The PDK used here is IHP SG13G2 with a modified .lib file: the timing, capacitance and power values were changed, while the .lef, .gds and wire RC files are unchanged. All results below are for the modified .lib, and differ from what the original PDK gives.

===== config.mk =====
export PLATFORM = ihp-sg13g2
export DESIGN_NAME = inc_div_seq_flat
export DESIGN_NICKNAME = d
export VERILOG_FILES = /design/src/rtl/inc_div_seq_if.sv /design/src/rtl/inc_div_seq.sv /design/src/flat_wrapper.sv
export SDC_FILE = /design/constraint.sdc
export NUM_CORES = 1
export LEC_CHECK = 0
export ABC_AREA = 1
export ABC_CLOCK_PERIOD_IN_PS = 1100
export BUFFER_PORTS_ARGS = -buffer_cell sg13g2_buf_4
export CORE_AREA = 18 18 81 84
export CTS_BUF_LIST = sg13g2_buf_8
export DETAILED_ROUTE_END_ITERATION = 7
export DIE_AREA = 0 0 99 102
export LIB_FILES = /design/modified/sg13g2_stdcell_typ_1p20V_25C.lib
export PLACE_DENSITY = 0.74
export REMOVE_ABC_BUFFERS = 1
export SLEW_MARGIN = 20
export SYNTH_ARGS = -nofsm -noshare
export SYNTH_HDL_FRONTEND = slang
export SYNTH_SLANG_ARGS = --single-unit

===== constraint.sdc =====
create_clock -name clk -period 1.1 [get_ports clk]
set_input_delay 0.055 -clock clk [delete_from_list [all_inputs] [get_ports clk]]
set_output_delay 0.055 -clock clk [all_outputs]
set_load 0.02 [all_outputs]

===== src/rtl/inc_div_seq_if.sv =====
// Handshake and status bundle between the divide sequencer and its datapath/controller.
interface inc_div_seq_if;
  logic       start;
  logic       dprec;
  logic       rnd_en;
  logic       bzero;
  logic       fpuhold;
  logic       qin;
  logic       incovf;
  logic       altb;
  logic [3:0] incfunc;
  logic [3:0] nx_incfunc;
  logic [1:0] romsel;
  logic       busy;
  logic       done;
  logic       exp_adj;
  logic       dz;
  logic       q_nz;
  logic       rnd_ovf;

  modport master (
    output start, dprec, rnd_en, bzero, fpuhold, qin, incovf, altb,
    input  incfunc, nx_incfunc, romsel, busy, done, exp_adj, dz, q_nz, rnd_ovf
  );

  modport slave (
    input  start, dprec, rnd_en, bzero, fpuhold, qin, incovf, altb,
    output incfunc, nx_incfunc, romsel, busy, done, exp_adj, dz, q_nz, rnd_ovf
  );
endinterface


===== src/rtl/inc_div_seq.sv =====
// Divide/remainder sequencer: walks align, quotient iterations, readout and optional
// rounding, issuing a function code per cycle and collecting status for the caller.
module inc_div_seq #(
  parameter int unsigned SP_STEPS = 26,
  parameter int unsigned DP_STEPS = 55
) (
  input logic          clk,
  input logic          reset,
  inc_div_seq_if.slave bus
);

  localparam int unsigned CntW  = 6;
  localparam int unsigned FuncW = 4;

  typedef enum logic [2:0] {
    S_IDLE,
    S_ALIGN,
    S_ITER,
    S_HOLD,
    S_READ,
    S_ROUND,
    S_FIN
  } state_e;

  state_e           state_q, state_d;
  logic [CntW-1:0]  cnt_q, cnt_d;
  logic [FuncW-1:0] incfunc_q, incfunc_d;
  logic             busy_q, busy_d;
  logic             done_q, done_d;
  logic             exp_adj_q, exp_adj_d;
  logic             dz_q, dz_d;
  logic             q_nz_q, q_nz_d;
  logic             rnd_ovf_q, rnd_ovf_d;
  logic             dprec_q, dprec_d;
  logic             rnd_en_q, rnd_en_d;

  // State and datapath registers
  always_ff @(posedge clk or posedge reset) begin
    if (reset) begin
      state_q   <= S_IDLE;
      cnt_q     <= '0;
      incfunc_q <= '0;
      busy_q    <= 1'b0;
      done_q    <= 1'b0;
      exp_adj_q <= 1'b0;
      dz_q      <= 1'b0;
      q_nz_q    <= 1'b0;
      rnd_ovf_q <= 1'b0;
      dprec_q   <= 1'b0;
      rnd_en_q  <= 1'b0;
    end else begin
      state_q   <= state_d;
      cnt_q     <= cnt_d;
      incfunc_q <= incfunc_d;
      busy_q    <= busy_d;
      done_q    <= done_d;
      exp_adj_q <= exp_adj_d;
      dz_q      <= dz_d;
      q_nz_q    <= q_nz_d;
      rnd_ovf_q <= rnd_ovf_d;
      dprec_q   <= dprec_d;
      rnd_en_q  <= rnd_en_d;
    end
  end

  // Next state and captured status; fpuhold leaves everything at its current value
  always_comb begin
    state_d   = state_q;
    cnt_d     = cnt_q;
    exp_adj_d = exp_adj_q;
    dz_d      = dz_q;
    q_nz_d    = q_nz_q;
    rnd_ovf_d = rnd_ovf_q;
    dprec_d   = dprec_q;
    rnd_en_d  = rnd_en_q;
    if (!bus.fpuhold) begin
      unique case (state_q)
        S_IDLE: begin
          if (bus.start) begin
            dprec_d  = bus.dprec;
            rnd_en_d = bus.rnd_en;
            dz_d     = bus.bzero;
            if (!bus.rnd_en) rnd_ovf_d = 1'b0;
            state_d = bus.bzero ? S_FIN : S_ALIGN;
          end
        end
        S_ALIGN: begin
          exp_adj_d = bus.altb;
          q_nz_d    = 1'b0;
          cnt_d     = dprec_q ? CntW'(DP_STEPS - 1) : CntW'(SP_STEPS - 1);
          state_d   = S_ITER;
        end
        S_ITER: begin
          q_nz_d = q_nz_q | bus.qin;
          if (cnt_q == '0) state_d = S_HOLD;
          else             cnt_d   = cnt_q - CntW'(1);
        end
        S_HOLD:  state_d = S_READ;
        S_READ:  state_d = rnd_en_q ? S_ROUND : S_FIN;
        S_ROUND: begin
          rnd_ovf_d = bus.incovf;
          state_d   = S_FIN;
        end
        S_FIN:   state_d = S_IDLE;
        default: state_d = S_IDLE;
      endcase
    end
  end

  // Registered outputs are decoded from the upcoming state
  always_comb begin
    incfunc_d = 4'h0;
    busy_d    = (state_d != S_IDLE);
    done_d    = (state_d == S_FIN);
    unique case (state_d)
      S_ALIGN: incfunc_d = 4'hb;
      S_ITER:  incfunc_d = 4'h8;
      S_HOLD:  incfunc_d = 4'hb;
      S_READ:  incfunc_d = 4'h9;
      S_ROUND: incfunc_d = 4'h5;
      default: incfunc_d = 4'h0;
    endcase
  end

  assign bus.incfunc    = incfunc_q;
  assign bus.nx_incfunc = incfunc_d;
  assign bus.romsel     = 2'b00;
  assign bus.busy       = busy_q;
  assign bus.done       = done_q;
  assign bus.exp_adj    = exp_adj_q;
  assign bus.dz         = dz_q;
  assign bus.q_nz       = q_nz_q;
  assign bus.rnd_ovf    = rnd_ovf_q;

endmodule


===== src/flat_wrapper.sv =====
// flat-port wrapper written by rule: the top's interface ports become plain ports
module inc_div_seq_flat 
#(
  parameter int unsigned SP_STEPS = 26,
  parameter int unsigned DP_STEPS = 55
)
  (clk, reset, bus_start, bus_dprec, bus_rnd_en, bus_bzero, bus_fpuhold, bus_qin, bus_incovf, bus_altb, bus_incfunc, bus_nx_incfunc, bus_romsel, bus_busy, bus_done, bus_exp_adj, bus_dz, bus_q_nz, bus_rnd_ovf);
  inc_div_seq_if bus_i ();
  input logic clk;
  input logic reset;
  input wire logic [$bits(bus_i.start)-1:0] bus_start;
  input wire logic [$bits(bus_i.dprec)-1:0] bus_dprec;
  input wire logic [$bits(bus_i.rnd_en)-1:0] bus_rnd_en;
  input wire logic [$bits(bus_i.bzero)-1:0] bus_bzero;
  input wire logic [$bits(bus_i.fpuhold)-1:0] bus_fpuhold;
  input wire logic [$bits(bus_i.qin)-1:0] bus_qin;
  input wire logic [$bits(bus_i.incovf)-1:0] bus_incovf;
  input wire logic [$bits(bus_i.altb)-1:0] bus_altb;
  output wire logic [$bits(bus_i.incfunc)-1:0] bus_incfunc;
  output wire logic [$bits(bus_i.nx_incfunc)-1:0] bus_nx_incfunc;
  output wire logic [$bits(bus_i.romsel)-1:0] bus_romsel;
  output wire logic [$bits(bus_i.busy)-1:0] bus_busy;
  output wire logic [$bits(bus_i.done)-1:0] bus_done;
  output wire logic [$bits(bus_i.exp_adj)-1:0] bus_exp_adj;
  output wire logic [$bits(bus_i.dz)-1:0] bus_dz;
  output wire logic [$bits(bus_i.q_nz)-1:0] bus_q_nz;
  output wire logic [$bits(bus_i.rnd_ovf)-1:0] bus_rnd_ovf;
  assign bus_i.start = bus_start;
  assign bus_i.dprec = bus_dprec;
  assign bus_i.rnd_en = bus_rnd_en;
  assign bus_i.bzero = bus_bzero;
  assign bus_i.fpuhold = bus_fpuhold;
  assign bus_i.qin = bus_qin;
  assign bus_i.incovf = bus_incovf;
  assign bus_i.altb = bus_altb;
  assign bus_incfunc = bus_i.incfunc;
  assign bus_nx_incfunc = bus_i.nx_incfunc;
  assign bus_romsel = bus_i.romsel;
  assign bus_busy = bus_i.busy;
  assign bus_done = bus_i.done;
  assign bus_exp_adj = bus_i.exp_adj;
  assign bus_dz = bus_i.dz;
  assign bus_q_nz = bus_i.q_nz;
  assign bus_rnd_ovf = bus_i.rnd_ovf;
  inc_div_seq #(.SP_STEPS(SP_STEPS), .DP_STEPS(DP_STEPS)) u_core (.clk(clk), .reset(reset), .bus(bus_i));
endmodule

===== ihp-sg13g2_excerpts/config.mk =====
# Excerpt of ihp-sg13g2/config.mk
# A value set with ?= is a default, which the design's own settings replace.
export DONT_USE_CELLS += \
sg13g2_lgcp_1 \
sg13g2_sighold \
sg13g2_slgcp_1 \
sg13g2_dfrbp_2
export CORE_MARGIN ?= 17.5
export PLACE_DENSITY ?= 0.65
export MIN_ROUTING_LAYER    ?= Metal2
export MAX_ROUTING_LAYER    ?= Metal5

===== ihp-sg13g2_excerpts/tech.lef =====
# Excerpt of ihp-sg13g2/lef/sg13g2_tech.lef
LAYER Metal2
  TYPE ROUTING ;
  DIRECTION VERTICAL ;
  PITCH 0.48 ;
  WIDTH 0.20 ;
END Metal2
LAYER Metal3
  TYPE ROUTING ;
  DIRECTION HORIZONTAL ;
  PITCH 0.42 ;
  WIDTH 0.20 ;
END Metal3
LAYER Metal4
  TYPE ROUTING ;
  DIRECTION VERTICAL ;
  PITCH 0.48 ;
  WIDTH 0.20 ;
END Metal4
LAYER Metal5
  TYPE ROUTING ;
  DIRECTION HORIZONTAL ;
  PITCH 0.42 ;
  WIDTH 0.20 ;
END Metal5
# Excerpt of ihp-sg13g2/lef/sg13g2_stdcell.lef
SITE CoreSite
  CLASS CORE ;
  SIZE 0.48 BY 3.78 ;
END CoreSite

===== ihp-sg13g2_excerpts/setRC.tcl =====
# Excerpt of ihp-sg13g2/setRC.tcl
# kohm/um and pF/um, for estimates until the routed wires are extracted.
set_layer_rc -layer Metal2 -resistance 2.53519E-03 -capacitance 1.69121E-04
set_layer_rc -layer Metal3 -resistance 1.54329E-03 -capacitance 1.82832E-04
set_layer_rc -layer Metal4 -resistance 6.31424E-04 -capacitance 1.66454E-04
set_layer_rc -layer Metal5 -resistance 6.84051E-04 -capacitance 8.57431E-05
set_wire_rc -signal -resistance 2.07259E-03 -capacitance 1.73072E-04
set_wire_rc -clock -resistance 2.48603E-03 -capacitance 1.44812E-04

===== ihp-sg13g2_excerpts/modified/cells.lib =====
/* modified .lib (not the original values) */
/* Excerpt of the modified library that the flow read. Cells: for some kinds of gate, the type with
   the most instances after synthesis of the first run. Some cells of the worst setup path after
   layout of the first run are included. Some of that path's arcs have their delay table, with only
   the index points near the path's slews and loads. The other tables are samples, cut to their
   first index points. Other cells, attributes and tables are omitted. */
/* /design/modified/sg13g2_stdcell_typ_1p20V_25C.lib (modified) */
library (sg13g2_stdcell_typ_1p20V_25C) {
  delay_model : table_lookup;
  capacitive_load_unit (1,pf);
  leakage_power_unit : "1pW";
  time_unit : "1ns";
  voltage_unit : "1V";
  nom_voltage : 1.2;
  power_lut_template (POWER_7x7ds1) {
    variable_1 : input_transition_time;
    variable_2 : total_output_net_capacitance;
  }
  lu_table_template (TIMING_DELAY_7x7ds1) {
    variable_1 : input_net_transition;
    variable_2 : total_output_net_capacitance;
  }
  power_lut_template (passive_POWER_7x1ds1) {
    variable_1 : input_transition_time;
  }
  cell (sg13g2_a21oi_1) {
    area : 9.072;
    cell_leakage_power : 72.1205;
    pin (Y) {
      direction : "output";
      function : "!((A1*A2)+B1)";
      max_capacitance : 0.3;
      timing () {
        related_pin : "A1";
        timing_sense : negative_unate;
        timing_type : combinational;
        cell_rise (TIMING_DELAY_7x7ds1) {
          index_1 ("0.0186, 0.0966");
          index_2 ("0.001, 0.0234");
          values ( \
            "0.0408119, 0.155472", \
            "0.0632036, 0.183711" \
          );
        }
      }
    }
    pin (A1) {
      direction : "input";
      capacitance : 0.00241114;
      rise_capacitance : 0.00238874;
      fall_capacitance : 0.00243354;
    }
    pin (A2) {
      direction : "input";
      capacitance : 0.00243959;
      rise_capacitance : 0.00247666;
      fall_capacitance : 0.00240253;
    }
    pin (B1) {
      direction : "input";
      capacitance : 0.00230263;
      rise_capacitance : 0.00235904;
      fall_capacitance : 0.00224623;
    }
  }
  cell (sg13g2_buf_1) {
    area : 7.2576;
    cell_leakage_power : 44.1268;
    pin (X) {
      direction : "output";
      function : "A";
      max_capacitance : 0.3;
    }
    pin (A) {
      direction : "input";
      capacitance : 0.00167491;
      rise_capacitance : 0.00169662;
      fall_capacitance : 0.0016532;
    }
  }
  cell (sg13g2_buf_4) {
    area : 14.5152;
    pin (X) {
      direction : "output";
      function : "A";
      max_capacitance : 1.2;
      timing () {
        related_pin : "A";
        timing_sense : positive_unate;
        timing_type : combinational;
        cell_rise (TIMING_DELAY_7x7ds1) {
          index_1 ("0.0186, 0.0966");
          index_2 ("0.001, 0.0936");
          values ( \
            "0.0517298, 0.106925", \
            "0.0821703, 0.138228" \
          );
        }
      }
    }
    pin (A) {
      direction : "input";
      capacitance : 0.00273959;
      rise_capacitance : 0.00285581;
      fall_capacitance : 0.00262338;
    }
  }
  cell (sg13g2_dfrbpq_1) {
    area : 48.9888;
    cell_leakage_power : 387.992;
    pin (Q) {
      direction : "output";
      function : "IQ";
      max_capacitance : 0.3;
      timing () {
        related_pin : "CLK";
        timing_sense : non_unate;
        timing_type : rising_edge;
        cell_fall (TIMING_DELAY_7x7ds1) {
          index_1 ("0.0186, 0.0966");
          index_2 ("0.001, 0.0234, 0.039");
          values ( \
            "0.182056, 0.246759, 0.287603", \
            "0.226435, 0.291287, 0.332292" \
          );
        }
      }
    }
    pin (CLK) {
      direction : "input";
      capacitance : 0.00288047;
      rise_capacitance : 0.00308812;
      fall_capacitance : 0.0026382;
      internal_power () {
        rise_power (passive_POWER_7x1ds1) {
          index_1 ("0.0186, 0.0966");
          values ( \
            "0.0108259, 0.0104473" \
          );
        }
      }
    }
    pin (D) {
      direction : "input";
      capacitance : 0.0014764;
      rise_capacitance : 0.00146591;
      fall_capacitance : 0.00148691;
    }
    pin (RESET_B) {
      direction : "input";
      capacitance : 0.00529013;
      rise_capacitance : 0.00530045;
      fall_capacitance : 0.00528152;
    }
    ff (IQ,IQN) {
      clear : "RESET_B'";
      clocked_on : "CLK";
      next_state : "D";
    }
  }
  cell (sg13g2_inv_1) {
    area : 5.4432;
    cell_leakage_power : 45.3623;
    pin (Y) {
      direction : "output";
      function : "!(A)";
      max_capacitance : 0.3;
    }
    pin (A) {
      direction : "input";
      capacitance : 0.00286745;
      rise_capacitance : 0.0029192;
      fall_capacitance : 0.00281571;
    }
  }
  cell (sg13g2_inv_4) {
    area : 10.8864;
    pin (Y) {
      direction : "output";
      function : "!(A)";
      max_capacitance : 1.2;
      timing () {
        related_pin : "A";
        timing_sense : negative_unate;
        timing_type : combinational;
        cell_rise (TIMING_DELAY_7x7ds1) {
          index_1 ("0.0186, 0.0966");
          index_2 ("0.001, 0.0936");
          values ( \
            "0.0210546, 0.106356", \
            "0.0391432, 0.159798" \
          );
        }
      }
    }
    pin (A) {
      direction : "input";
      capacitance : 0.0112211;
      rise_capacitance : 0.0114223;
      fall_capacitance : 0.0110198;
    }
  }
  cell (sg13g2_mux2_1) {
    area : 18.144;
    cell_leakage_power : 211.852;
    pin (X) {
      direction : "output";
      function : "(!S*A0)+(S*A1)";
      max_capacitance : 0.3;
      timing () {
        related_pin : "A0";
        timing_sense : positive_unate;
        timing_type : combinational;
        cell_rise (TIMING_DELAY_7x7ds1) {
          index_1 ("0.0186, 0.0966");
          index_2 ("0.001, 0.0234, 0.039");
          values ( \
            "0.0855388, 0.162, 0.210062", \
            "0.12399, 0.200812, 0.248977" \
          );
        }
      }
    }
    pin (A0) {
      direction : "input";
      capacitance : 0.002002;
      rise_capacitance : 0.00203257;
      fall_capacitance : 0.00197142;
    }
    pin (A1) {
      direction : "input";
      capacitance : 0.00207692;
      rise_capacitance : 0.00210737;
      fall_capacitance : 0.00204647;
    }
    pin (S) {
      direction : "input";
      capacitance : 0.00363622;
      rise_capacitance : 0.00366954;
      fall_capacitance : 0.0036029;
    }
  }
  cell (sg13g2_nand2_1) {
    area : 7.2576;
    cell_leakage_power : 38.1854;
    pin (Y) {
      direction : "output";
      function : "!(A*B)";
      max_capacitance : 0.3;
      internal_power () {
        related_pin : "B";
        rise_power (POWER_7x7ds1) {
          index_1 ("0.0186, 0.0966");
          index_2 ("0.001, 0.0234");
          values ( \
            "0.00299231, 0.00321864", \
            "0.0027583, 0.00300982" \
          );
        }
      }
    }
    pin (A) {
      direction : "input";
      capacitance : 0.00245304;
      rise_capacitance : 0.00248849;
      fall_capacitance : 0.00241759;
    }
    pin (B) {
      direction : "input";
      capacitance : 0.0025314;
      rise_capacitance : 0.00263163;
      fall_capacitance : 0.00243117;
    }
  }
  cell (sg13g2_nand2_2) {
    area : 10.8864;
    pin (Y) {
      direction : "output";
      function : "!(A*B)";
      max_capacitance : 0.6;
      timing () {
        related_pin : "A";
        timing_sense : negative_unate;
        timing_type : combinational;
        cell_fall (TIMING_DELAY_7x7ds1) {
          index_1 ("0.0186, 0.0966");
          index_2 ("0.001, 0.0468, 0.078");
          values ( \
            "0.0199865, 0.0925106, 0.140389", \
            "0.0350382, 0.122317, 0.170778" \
          );
        }
      }
    }
    pin (A) {
      direction : "input";
      capacitance : 0.00475288;
      rise_capacitance : 0.00483159;
      fall_capacitance : 0.00467418;
    }
    pin (B) {
      direction : "input";
      capacitance : 0.00485616;
      rise_capacitance : 0.00505946;
      fall_capacitance : 0.00465286;
    }
  }
  cell (sg13g2_nor2_1) {
    area : 7.2576;
    cell_leakage_power : 43.9495;
    pin (Y) {
      direction : "output";
      function : "!(A+B)";
      max_capacitance : 0.3;
    }
    pin (A) {
      direction : "input";
      capacitance : 0.00206766;
      rise_capacitance : 0.00204828;
      fall_capacitance : 0.00208704;
    }
    pin (B) {
      direction : "input";
      capacitance : 0.00198496;
      rise_capacitance : 0.00203508;
      fall_capacitance : 0.00193483;
    }
  }
  cell (sg13g2_nor2b_2) {
    area : 12.7008;
    pin (Y) {
      direction : "output";
      function : "!(A+!B_N)";
      max_capacitance : 0.6;
      timing () {
        related_pin : "A";
        timing_sense : negative_unate;
        timing_type : combinational;
        cell_rise (TIMING_DELAY_7x7ds1) {
          index_1 ("0.0186, 0.0966, 0.174");
          index_2 ("0.001, 0.0468, 0.078");
          values ( \
            "0.035023, 0.190287, 0.293085", \
            "0.058488, 0.230557, 0.333515", \
            "0.0703416, 0.268837, 0.373263" \
          );
        }
      }
    }
    pin (A) {
      direction : "input";
      capacitance : 0.00385672;
      rise_capacitance : 0.00396303;
      fall_capacitance : 0.00375042;
    }
    pin (B_N) {
      direction : "input";
      capacitance : 0.00182272;
      rise_capacitance : 0.00185301;
      fall_capacitance : 0.00179243;
    }
  }
  cell (sg13g2_o21ai_1) {
    area : 9.072;
    cell_leakage_power : 92.4472;
    pin (Y) {
      direction : "output";
      function : "!((A1+A2)*B1)";
      max_capacitance : 0.3;
      timing () {
        related_pin : "A1";
        timing_sense : negative_unate;
        timing_type : combinational;
        cell_rise (TIMING_DELAY_7x7ds1) {
          index_1 ("0.0186, 0.0966, 0.174");
          index_2 ("0.001, 0.0234");
          values ( \
            "0.0528048, 0.176665", \
            "0.0753252, 0.202265", \
            "0.0899684, 0.224174" \
          );
        }
      }
      internal_power () {
        related_pin : "B1";
        rise_power (POWER_7x7ds1) {
          index_1 ("0.0186, 0.0966");
          index_2 ("0.001, 0.0234");
          values ( \
            "0.00276182, 0.00359934", \
            "0.00251171, 0.00321443" \
          );
        }
      }
    }
    pin (A1) {
      direction : "input";
      capacitance : 0.0030344;
      rise_capacitance : 0.00311776;
      fall_capacitance : 0.00295103;
    }
    pin (A2) {
      direction : "input";
      capacitance : 0.00300654;
      rise_capacitance : 0.00317479;
      fall_capacitance : 0.00283829;
    }
    pin (B1) {
      direction : "input";
      capacitance : 0.00288867;
      rise_capacitance : 0.00296966;
      fall_capacitance : 0.00280768;
    }
  }
  cell (sg13g2_tielo) {
    area : 7.2576;
    cell_leakage_power : 23.7177;
    pin (L_LO) {
      direction : "output";
      function : "0";
    }
  }
  cell (sg13g2_xnor2_1) {
    area : 14.5152;
    cell_leakage_power : 103.227;
    pin (Y) {
      direction : "output";
      function : "!(A^B)";
      max_capacitance : 0.3;
      timing () {
        related_pin : "A";
        timing_sense : non_unate;
        timing_type : combinational;
        cell_rise (TIMING_DELAY_7x7ds1) {
          index_1 ("0.0186, 0.0966");
          index_2 ("0.001, 0.0234");
          values ( \
            "0.0407971, 0.139811", \
            "0.0614534, 0.163937" \
          );
        }
      }
    }
    pin (A) {
      direction : "input";
      capacitance : 0.00511583;
      rise_capacitance : 0.00514603;
      fall_capacitance : 0.00508563;
    }
    pin (B) {
      direction : "input";
      capacitance : 0.00463036;
      rise_capacitance : 0.00464975;
      fall_capacitance : 0.00461098;
    }
  }
}

# results with the modified .lib
; ---- Use of the excerpt's cells after synthesis of the first run
[synth_cell_usage]
columns = cell, n, area_um2
row1 = dfrbpq_1, 21, 1028.8
row2 = nand2_1, 19, 137.9
row3 = inv_1, 15, 81.6
row4 = o21ai_1, 14, 127.0
row5 = nand2_2, 8, 87.1
row6 = nor2_1, 7, 50.8
row7 = a21oi_1, 4, 36.3
row8 = inv_4, 3, 32.7
row9 = mux2_1, 2, 36.3
row10 = buf_1, 2, 14.5
row11 = buf_4, 1, 14.5
row12 = xnor2_1, 1, 14.5
row13 = nor2b_2, 1, 12.7
row14 = tielo, 1, 7.3
row15 = types not in the excerpt (9), 28, 263.1
row16 = all cells, 127, 1945.0

; ---- Cell delays on the worst setup path of the routed design of the first run
; Loads are pin plus wire capacitance. Wire resistance can move a delay away from a plain table lookup.
[layout_path_start]
path_kind = reg2out
launch_clk_at_ns = 0.0954
[layout_arcs]
columns = cell, arc, edges, wire_delay_in_ns, input_slew_ns, fanout, load_pF, cell_delay_ns
row1 = dfrbpq_1, CLK->Q, rise->fall, 0.0000, 0.0192, 3, 0.0147, 0.2217
row2 = nor2_2, B->Y, fall->rise, 0.0002, 0.0626, 4, 0.0138, 0.0978
row3 = nand3_1, A->Y, rise->fall, 0.0001, 0.0886, 4, 0.0153, 0.1153
row4 = nor2b_2, A->Y, fall->rise, 0.0002, 0.1085, 1, 0.0058, 0.0788
row5 = nand2_2, A->Y, rise->fall, 0.0000, 0.0650, 2, 0.0092, 0.0435
row6 = nand3_1, A->Y, fall->rise, 0.0000, 0.0330, 1, 0.0066, 0.0337
row7 = nand2_2, A->Y, rise->fall, 0.0001, 0.0366, 5, 0.0285, 0.0686
row8 = inv_4, A->Y, fall->rise, 0.0005, 0.0688, 3, 0.0124, 0.0460
row9 = nand2_2, A->Y, rise->fall, 0.0001, 0.0359, 2, 0.0106, 0.0392
row10 = nand2_1, A->Y, fall->rise, 0.0001, 0.0323, 2, 0.0083, 0.0349
row11 = buf_4, A->X, rise->rise, 0.0000, 0.0338, 1, 0.0234, 0.0709
[layout_capture]
arrival_time_ns = 0.9475
required_time_ns = 1.0450
setup_slack_ns = 0.0975

# results with the modified .lib
==> results of run 1 <==
[timing repair]
item,4_1_cts,5_1_grt
resized for setup,0,3
endpoints found under the setup margin,0,4
setup buffers,0,2
hold buffers,0,0
[flip-flops by register name, indices dropped and copies added, names as in the netlist]
| register | count |
|---|---|
| u_core.bus.busy | 1 |
| u_core.bus.done | 1 |
| u_core.rnd_en_q | 1 |
| u_core.bus.incfunc | 4 |
| u_core.bus.rnd_ovf | 1 |
| u_core.bus.q_nz | 1 |
| u_core.dprec_q | 1 |
| u_core.state_q | 3 |
| u_core.bus.dz | 1 |
| u_core.bus.exp_adj | 1 |
| u_core.cnt_q | 6 |
[Yosys cell counts (all sizes together)]
cell    instances
nand2          27
inv            23
dfrbpq         21
o21ai          14
nand3          13
nor2            9
a21oi           4
buf             3
nor2b           3
mux2            2
nand2b          2
nand3b          1
nand4           1
nor3            1
nor4            1
tielo           1
xnor2           1
[through the flow]
step	power [W]	util	cell area, sq um	cells
after floorplan	0.002361	-	1923	125
after global placement	0.002846	0.5719	2293	153
after detailed placement	0.002876	0.5719	2293	153
after CTS	0.003529	0.6054	2428	161
after global routing	0.003726	0.6109	2449	163
final	0.003520	0.6109	2449	163
[logic make-up (layout without fill, tap and decap cells)]
kind of cell,count (synthesis),count (layout),synth area share
AND/OR/NAND/NOR,58,58,0.2649
buffers and inverters,26,61,0.09235
AO/OA/AOI/OAI,18,18,0.08396
multiplexers,2,2,0.01866
XOR/XNOR,1,1,0.007463
other,1,2,0.003731
flip-flops,21,21,0.5289
[area by class of cell]
type                    count  share of cell area
clock buffers               5             0.04815
flip-flops and latches     21              0.4215
clock inverters             3            0.006667
inverters                  23             0.06148
multi-input cells          79              0.2993
repair buffers             30              0.1570
tie cells                   2            0.005926
[tightest hold or removal path, stage by stage]
cell     delay [ns]
buf_4          0.04
nand3_1        0.03
o21ai_1        0.03
[metal layers]
| layer | up-vias | GRT usage | routed length, um |
|---|---|---|---|
| Metal5 | - | 0 | 0 |
| Metal4 | 0 | 0.004701 | 213 |
| Metal2 | 381 | 0.1335 | 1885 |
| Metal1 | 489 | - | - |
| Metal3 | 31 | 0.06429 | 1117 |
[worst paths after layout]
path                                       to  cells past startpoint
setup / recovery            bus_nx_incfunc[0]                     10
hold / removal             u_core.bus.rnd_ovf                      3
setup reg to reg              u_core.cnt_q[3]                      8
hold reg to reg               u_core.cnt_q[2]                      2
max in group asynchronous      u_core.dprec_q                      3
min in group asynchronous  u_core.bus.exp_adj                      2
[where the power goes]
part,switching (W),internal [W]
sequential,0.000114,0.00147
combinational,0.000614,0.000678
clock,0.000184,0.000458
total,0.000912,0.00261
==> flow_summary.json, run 1 <==
{
  "status": "finished, final reports clean",
  "worst_hold_path_type": "input pin to flop",
  "max_freq_ghz": 0.9975,
  "port_buffers": 23,
  "root_buffer": "buf_8",
  "path_buf_inv": 2,
  "ys_ff_latch": 21,
  "n_antenna_cell": 0,
  "drc": 0,
  "synth_top_area_frac": 0.5289,
  "clk_pin_slew_ns": 0.02,
  "critical-path-top-delay-family": "simple AND/OR/NAND/NOR gates",
  "final_cell_mix": "buf_4, nand2_1, dfrbpq_1",
  "end_kind": "output port",
  "die_w_um": 99,
  "fin_tns_setup_ns": 0,
  "rrSetupSlack_ns": 0.15,
  "dp_hpwl_um": 2633,
  "track_usage": 0.04871,
  "total_leakage_power_nw": 51.93,
  "wl_um": 3216,
  "crit_slowest_cell": "dfrbpq_1",
  "p_per_area_nw_per_um2": 1437,
  "post-route-min-period_ns": 1.002,
  "vias_per_cell": 5.528,
  "numCtsBuffers": 5,
  "relSlewSlack": 0.9353,
  "mostFrequentLayoutCell": "buf_4",
  "r2r_start": "u_core.state_q[0]",
  "ys_seq_area_frac": 0.5289,
  "multi_input_area_sq_um": 733.0,
  "synth_top_area_cell": "dfrbpq_1",
  "rsz0062_at_grt": "no",
  "path_common_cell": "nand2_2",
  "grt_max_degree": 8,
  "vdd_drop_max_mv": 8.083,
  "cap_violations": 0,
  "nets": 172,
  "grt_pass1_vias": 907,
  "setup_viol": 0,
  "start_kind": "flop",
  "synth.avg_cell_area_sq_um": 15.32,
  "skew_ns": 0.002175,
  "dpl_worst_slack_ns": 0.1504,
  "crit_required_ns": 1.04,
  "whs_ns": 0.09840,
  "drv_fanout": 0,
  "ant_nets": 0,
  "synth_area_sq_um": 1945,
  "finalWeightedCongestion": 0.4603,
  "cp-startpoint": "u_core.cnt_q[0]",
  "cts_sinks": 21,
  "ys_top_cells_by_area": "dfrbpq_1, nand2_1, o21ai_1",
  "finalHoldViolations": 0,
  "die_area_sq_um": 10100,
  "wire_per_inst_um": 19.73,
  "max_slew.worst_pin.slew_ns": 0.1623,
  "slew_viol_final": 0,
  "crit_fanout": 5,
  "cp.arrival_ns": 0.95,
  "min_period_over_period": 0.9113,
  "dr.pass1.iters": 4,
  "fin_ws_ns": 0.09752,
  "io_pins": 26,
  "ys_warn_count": 1,
  "slowest_delay_ns": 0.22,
  "seq_area_sq_um": 1032,
  "cts-htree-levels": 2,
  "antenna_found_initial": 0,
  "coreArea_sq_um": 4010,
  "synthToLayoutAreaGrowth_pct": 25.93,
  "drt_iter0_drc": 134,
  "clockBufferDepth": 2,
  "final.fill_count": 225,
  "nWellTaps": 0,
  "start_util": 0.4851,
  "clk_latency_ns": 0.10,
  "die_h_um": 102,
  "grt_pass1_wl_um": 5198,
  "cts_tree": "built",
  "drive_gt1_frac": 0.3129,
  "min_from": "bus_incovf",
  "crit_type": "flop to output port",
  "path_cells": "nor2_2 > nand3_1 > nor2b_2 > nand2_2 > nand3_1 > nand2_2 > inv_4 > nand2_2 > nand2_1 > buf_4",
  "vias": 901,
  "num_rows": 17,
  "netlist_instances": 127,
  "grt_overflow": 0,
  "synth.distinct_cells": 23
}
Power figures use the tool's default switching activity.
==> run 2: changes to the inputs <==
--- a/config.mk
+++ b/config.mk
@@ -5,15 +5,15 @@
 export SDC_FILE = /design/constraint.sdc
 export NUM_CORES = 1
 export LEC_CHECK = 0
-export ABC_AREA = 1
 export ABC_CLOCK_PERIOD_IN_PS = 1100
 export BUFFER_PORTS_ARGS = -buffer_cell sg13g2_buf_4
+export CAP_MARGIN = 20
 export CORE_AREA = 18 18 81 84
 export CTS_BUF_LIST = sg13g2_buf_8
 export DETAILED_ROUTE_END_ITERATION = 7
 export DIE_AREA = 0 0 99 102
 export LIB_FILES = /design/modified/sg13g2_stdcell_typ_1p20V_25C.lib
-export PLACE_DENSITY = 0.74
+export PLACE_DENSITY = 0.75
 export REMOVE_ABC_BUFFERS = 1
 export SLEW_MARGIN = 20
 export SYNTH_ARGS = -nofsm -noshare
# results with the modified .lib
==> run 2 against run 1 <==
Sequential share of layout area shrank 2.5 points. Combinational power is 24% higher. First-iteration DRC count shrank 13%. Worst hold slack worse by 0.0089 ns. Non-clock buffer count grew 21. Synthesized cell count shrank 3.9%. Highest routed layer unchanged. Critical path type unchanged. Area after synthesis grew 0.19%. The run now ends with setup timing unresolved. Critical path depth decreased by 3. Global-route usage up 0.63 points. Flip-flop and latch count did not move. Total power is 9.4% higher. Via count rose by 11%.
==> flow_summary.json, run 2 <==
{
  "max_freq_ghz": 0.8420,
  "clk_pin_slew_ns": 0.02,
  "max_slew.worst_pin.slew_ns": 0.1916,
  "whs_ns": 0.08950,
  "ant_nets": 0,
  "coreArea_sq_um": 4010,
  "synth.avg_cell_area_sq_um": 15.97,
  "power_frac_clock": 0.167,
  "end_kind": "output port",
  "start_kind": "flop",
  "cap_violations": 0,
  "crit_required_ns": 1.04,
  "drive_gt1_frac": 0.2273,
  "clk_latency_ns": 0.10,
  "finalWeightedCongestion": 0.4851,
  "track_usage": 0.05496,
  "synthToLayoutAreaGrowth_pct": 33.89,
  "grt_pass1_wl_um": 5940,
  "drv_fanout": 0,
  "ys_top_cells_by_area": "dfrbpq_1, o21ai_1, a21oi_1",
  "clockBufferDepth": 2,
  "dr.pass1.iters": 4,
  "dp_hpwl_um": 2900,
  "port_buffers": 23,
  "seq_area_sq_um": 1034,
  "post-route-min-period_ns": 1.188,
  "drt_iter0_drc": 116,
  "nWellTaps": 0,
  "vdd_drop_max_mv": 7.087,
  "slew_viol_final": 0,
  "status": "finished with violations",
  "internal_power_w": 0.002838,
  "net-switching-power_w": 0.001015,
  "synth_top_area_cell": "dfrbpq_1",
  "cts_sinks": 21,
  "min_period_over_period": 1.080,
  "antenna_found_initial": 0,
  "fin_tns_setup_ns": -0.2745,
  "rsz0062_at_grt": "yes",
  "crit_fanout": 4,
  "combPwrFrac": 0.415,
  "yosys.cell_count.top_type": "dfrbpq_1",
  "largest_register": "u_core.cnt_q",
  "power_w": 0.003852,
  "setup_viol": 6,
  "nets": 185,
  "vias": 1000,
  "root_buffer": "buf_8",
  "fin_ws_ns": -0.08761,
  "final_cell_mix": "buf_1, buf_4, o21ai_1",
  "final.fill_count": 206,
  "wire_per_inst_um": 21.32,
  "grt_max_degree": 9,
  "cts-htree-levels": 2,
  "relSlewSlack": 0.9236,
  "postCtsHoldBufs": 0,
  "numCtsBuffers": 5,
  "violations": "setup timing",
  "mostFrequentLayoutCell": "buf_1",
  "ys_warn_count": 1,
  "seqPwrFrac": 0.418,
  "total_leakage_power_nw": 49.31,
  "cts_tree": "built",
  "die_w_um": 99,
  "swShare": 0.2633,
  "p_per_area_nw_per_um2": 1477,
  "ys_top_cells_by_count": "dfrbpq_1, o21ai_1, inv_1, nand2_1, nor2_1",
  "num_rows": 17,
  "largest_reg_flops": 6,
  "n_antenna_cell": 0,
  "synth_top_area_frac": 0.5280,
  "crit_type": "flop to output port",
  "synth_area_sq_um": 1949,
  "finalHoldViolations": 0,
  "die_h_um": 102,
  "synth.distinct_cells": 25,
  "skew_ns": 0.001076,
  "die_area_sq_um": 10100,
  "cp.arrival_ns": 1.13,
  "synth_ff_type": "dfrbpq_1",
  "grt_overflow": 0,
  "grt_pass1_vias": 951,
  "vias_per_cell": 5.682,
  "multi_input_area_sq_um": 802.0,
  "start_util": 0.4860,
  "wl_um": 3753,
  "io_pins": 26,
  "netlist_instances": 122,
  "ys_ff_latch": 21,
  "worst_hold_path_type": "input pin to flop",
  "ys_seq_area_frac": 0.5280,
  "drc": 0
}
## run 2: cell count changes in the layout (fill, tap and decap cells not counted), sizes merged, moves of 2 or more
cell / change
a21oi: +4
a221oi: +2
a22oi: +2
buf: +21
inv: -10
nand2: -18
nand2b: +4
nand3: -9
nor3: +2
nor4: +2
o21ai: +5
or2: +3
xor2: +2
## run 2: metrics by stage
stage,std cells,area (sq um),utilization,worst slack [ns]
global route,176,2609,0.6507,-0.1599
floorplan,117,1909,-,-0.1371
finish,176,2609,0.6507,-0.08761
CTS,173,2580,0.6434,-0.07472
detailed placement,160,2391,0.5964,-0.02479
global placement,160,2391,0.5964,0.03635
## run 2: timing repair
| action | CTS | global route |
|---|---|---|
| pin swaps | 6 | 4 |
| endpoints found under the hold margin | 0 | 0 |
| setup buffers | 6 | 5 |
| endpoints found under the setup margin | 7 | 9 |
| resized for setup | 4 | 4 |
## run 2: worst max-delay path, cell delays in order, from the launching register on
cell and delay (ns):
dfrbpq_2 0.22, nor4_2 0.16, nor2b_2 0.16, a221oi_1 0.08
or2_1 0.20, buf_1 0.07, nor2_2 0.07, buf_4 0.08
## run 2: cells by family (layout without fill, tap and decap cells)
family	count (synthesis)	count (layout)	synth area share
compound gates	32	32	0.1583
xor+xnor	2	2	0.01490
buf+inv	19	72	0.06052
flops	21	21	0.5280
mux	2	2	0.01862
other cells	1	2	0.003725
simple gates	45	45	0.2160
## run 2: worst paths after layout
check,slack [ns],from,endpoint,cells after the start
setup / recovery,-0.09,u_core.cnt_q[0],bus_nx_incfunc[2],7
hold / removal,0.09,bus_rnd_en,u_core.rnd_en_q,3
setup reg to reg,-0.04,u_core.cnt_q[0],u_core.bus.incfunc[2],7
hold reg to reg,0.31,u_core.bus.q_nz,u_core.bus.q_nz,2
max in group asynchronous,0.57,reset,u_core.bus.rnd_ovf,4
min in group asynchronous,0.31,reset,u_core.bus.incfunc[0],2
## run 2: area by class of cell
type | count | area share
sequential | 21 | 0.3964
clock buffer | 5 | 0.04520
timing repair buffer | 51 | 0.2114
inverter | 13 | 0.02782
clock inverter | 3 | 0.006259
tie | 2 | 0.005563
multi-input combinational | 81 | 0.3074
## run 2: power by group through the flow
stage	combinational (W)	clock [W]	sequential (W)
after floorplan	0.000656	0	0.00171
after detailed placement	0.00148	0	0.00160
after global placement	0.00144	0	0.00159
final	0.00160	0.000643	0.00161
after global routing	0.00175	0.000682	0.00164
after CTS	0.00155	0.000650	0.00161
## run 2: layer usage
metal / wire length (um) / share of wire / vias up / GRT usage
Metal1: - / - / 534 / -
Metal2: 2158 / 0.58 / 437 / 0.1509
Metal3: 1486 / 0.40 / 29 / 0.07655
Metal4: 108 / 0.029 / 0 / 0
Metal5: 0 / 0 / - / 0
==> run 3: changes to the inputs <==
--- a/config.mk
+++ b/config.mk
@@ -12,6 +12,7 @@
 export CTS_BUF_LIST = sg13g2_buf_8
 export DETAILED_ROUTE_END_ITERATION = 7
 export DIE_AREA = 0 0 99 102
+export GPL_TIMING_DRIVEN = 0
 export LIB_FILES = /design/modified/sg13g2_stdcell_typ_1p20V_25C.lib
 export PLACE_DENSITY = 0.75
 export REMOVE_ABC_BUFFERS = 1
# results with the modified .lib
==> run 3 against run 2 <==
The flow still finishes with violations (setup timing). Utilization is 3.9 points higher. Clock power is 2% higher. Non-clock buffer count is 13 higher. Routed wire length is 11% higher. Critical path depth stayed put. Critical path type unchanged. First-iteration DRC count is 2.6% higher. Worst setup slack worse by 0.040 ns.
==> flow_summary.json, run 3 (same netlist as run 2, synthesis figures left out) <==
{
  "status": "finished with violations",
  "violations": "setup timing",
  "dr.pass1.iters": 4,
  "die_area_sq_um": 10100,
  "finalHoldViolations": 0,
  "crit_type": "flop to output port",
  "synthToLayoutAreaGrowth_pct": 41.90,
  "drc": 0,
  "grt_max_degree": 9,
  "num_rows": 17,
  "grt_overflow": 0,
  "dpl_worst_slack_ns": -0.1439,
  "largest_reg_flops": 6,
  "final_cell_mix": "buf_1, buf_4, o21ai_1",
  "reg2reg_depth": 7,
  "path_cells": "nor4_2 > nor2b_2 > a221oi_1 > or2_1 > buf_2 > o21ai_1 > buf_4",
  "drt_iter0_drc": 119,
  "wire_per_inst_um": 22.02,
  "io_pins": 26,
  "skew_ns": 0.002478,
  "start_kind": "flop",
  "relSlewSlack": 0.8883,
  "cts-htree-levels": 2,
  "worst_hold_path_type": "input pin to flop",
  "numCtsBuffers": 5,
  "slowest_delay_ns": 0.21,
  "p_per_area_nw_per_um2": 1464,
  "root_buffer": "buf_8",
  "post-route-min-period_ns": 1.228,
  "drive_gt1_frac": 0.2963,
  "wl_metal3_um": 1553,
  "antenna_found_initial": 0,
  "rrSetupSlack_ns": -0.08,
  "nets": 198,
  "max_freq_ghz": 0.8145,
  "vias": 1086,
  "die_h_um": 102,
  "fin_ws_ns": -0.1278,
  "vias_per_cell": 5.746,
  "nWellTaps": 0,
  "vdd_drop_max_mv": 15.32,
  "clk_latency_ns": 0.10,
  "start_util": 0.4860,
  "total_leakage_power_nw": 46.33,
  "wl_um": 4162,
  "crit_fanout": 3,
  "dpl.cell_count": 148,
  "n_antenna_cell": 0,
  "crit_slowest_cell": "dfrbpq_2",
  "slew_viol_final": 0,
  "coreArea_sq_um": 4010,
  "port_buffers": 23,
  "grt_pass1_wl_um": 6681,
  "max_slew.worst_pin.slew_ns": 0.2800,
  "multi_input_area_sq_um": 836.4,
  "cts_sinks": 21,
  "crit_required_ns": 1.04,
  "setup_viol": 10,
  "min_period_over_period": 1.116,
  "cts_tree": "built",
  "largest_register": "u_core.cnt_q",
  "dp_hpwl_um": 2776,
  "rsz0062_at_grt": "yes",
  "die_w_um": 99,
  "grt_pass1_vias": 1049,
  "cp.arrival_ns": 1.17,
  "cap_violations": 0,
  "mostFrequentLayoutCell": "buf_1",
  "final_cells": 189,
  "whs_path_depth": 3,
  "ant_nets": 0,
  "track_usage": 0.06216,
  "clk_pin_slew_ns": 0.02,
  "end_kind": "output port",
  "final.fill_count": 194,
  "wl_metal2_um": 2445,
  "finalWeightedCongestion": 0.4995,
  "seq_area_sq_um": 1040,
  "whs_ns": 0.1099,
  "metal4_length_um": 163,
  "drv_fanout": 0,
  "clockBufferDepth": 2
}
==> run 3: cell type report <==
cell class	instances	share of cell area
Sequential cell	21	0.3760
Inverter	13	0.02690
Multi-Input combinational cell	81	0.3025
Clock inverter	3	0.005906
Clock buffer	5	0.04265
Tie cell	2	0.005249
Timing Repair Buffer	64	0.2408
==> run 3: critical path, delay by kind of cell (launching register included) <==
| kind | cells | cell delay, ns |
|---|---|---|
| simple gates | 3 | 0.53 |
| flops | 1 | 0.21 |
| compound gates | 2 | 0.18 |
| buf+inv | 2 | 0.16 |
==> run 3: report_power, final <==
part,switching [W],internal (W),total [W]
Combinational,0.000753,0.00101,0.00176
Clock,0.000199,0.000459,0.000658
Sequential,0.000129,0.00150,0.00163
Total,0.00108,0.00297,0.00405
==> run 3: what timing repair did <==
action | 4_1_cts | 5_1_grt
setup endpoints to repair | 15 | 20
setup buffers | 30 | 14
endpoints found under the hold margin | 0 | 0
gates resized for setup | 15 | 9
pin swaps | 11 | 10
hold buffers | 0 | 0
==> run 3: per-layer routing <==
metal | vias to the layer above | GRT usage | part of all wire
Metal1 | 558 | - | -
Metal2 | 486 | 0.1754 | 0.59
Metal3 | 42 | 0.08287 | 0.37
Metal4 | 0 | 0 | 0.039
Metal5 | - | 0 | 0
==> run 3: path summary, 6_finish.rpt <==
kind	startpoint	end
worst max-delay path	u_core.cnt_q[2]	bus_nx_incfunc[0]
worst min-delay path	bus_rnd_en	u_core.rnd_en_q
worst max register to register	u_core.cnt_q[2]	u_core.bus.incfunc[0]
worst min register to register	u_core.bus.q_nz	u_core.bus.q_nz
max in group asynchronous	reset	u_core.bus.incfunc[1]
min in group asynchronous	reset	u_core.cnt_q[5]
==> run 3: through the flow <==
step,setup TNS (ns),utilization,cell area (sq um),power (W)
final,-0.7100,0.6896,2765,0.004049
after global placement,-0.4925,0.5593,2243,0.002913
after detailed placement,-0.8679,0.5738,2301,0.002996
after global routing,-1.425,0.6896,2765,0.004262
after CTS,-0.3721,0.6733,2700,0.003919
after floorplan,-0.3731,-,1909,0.002364
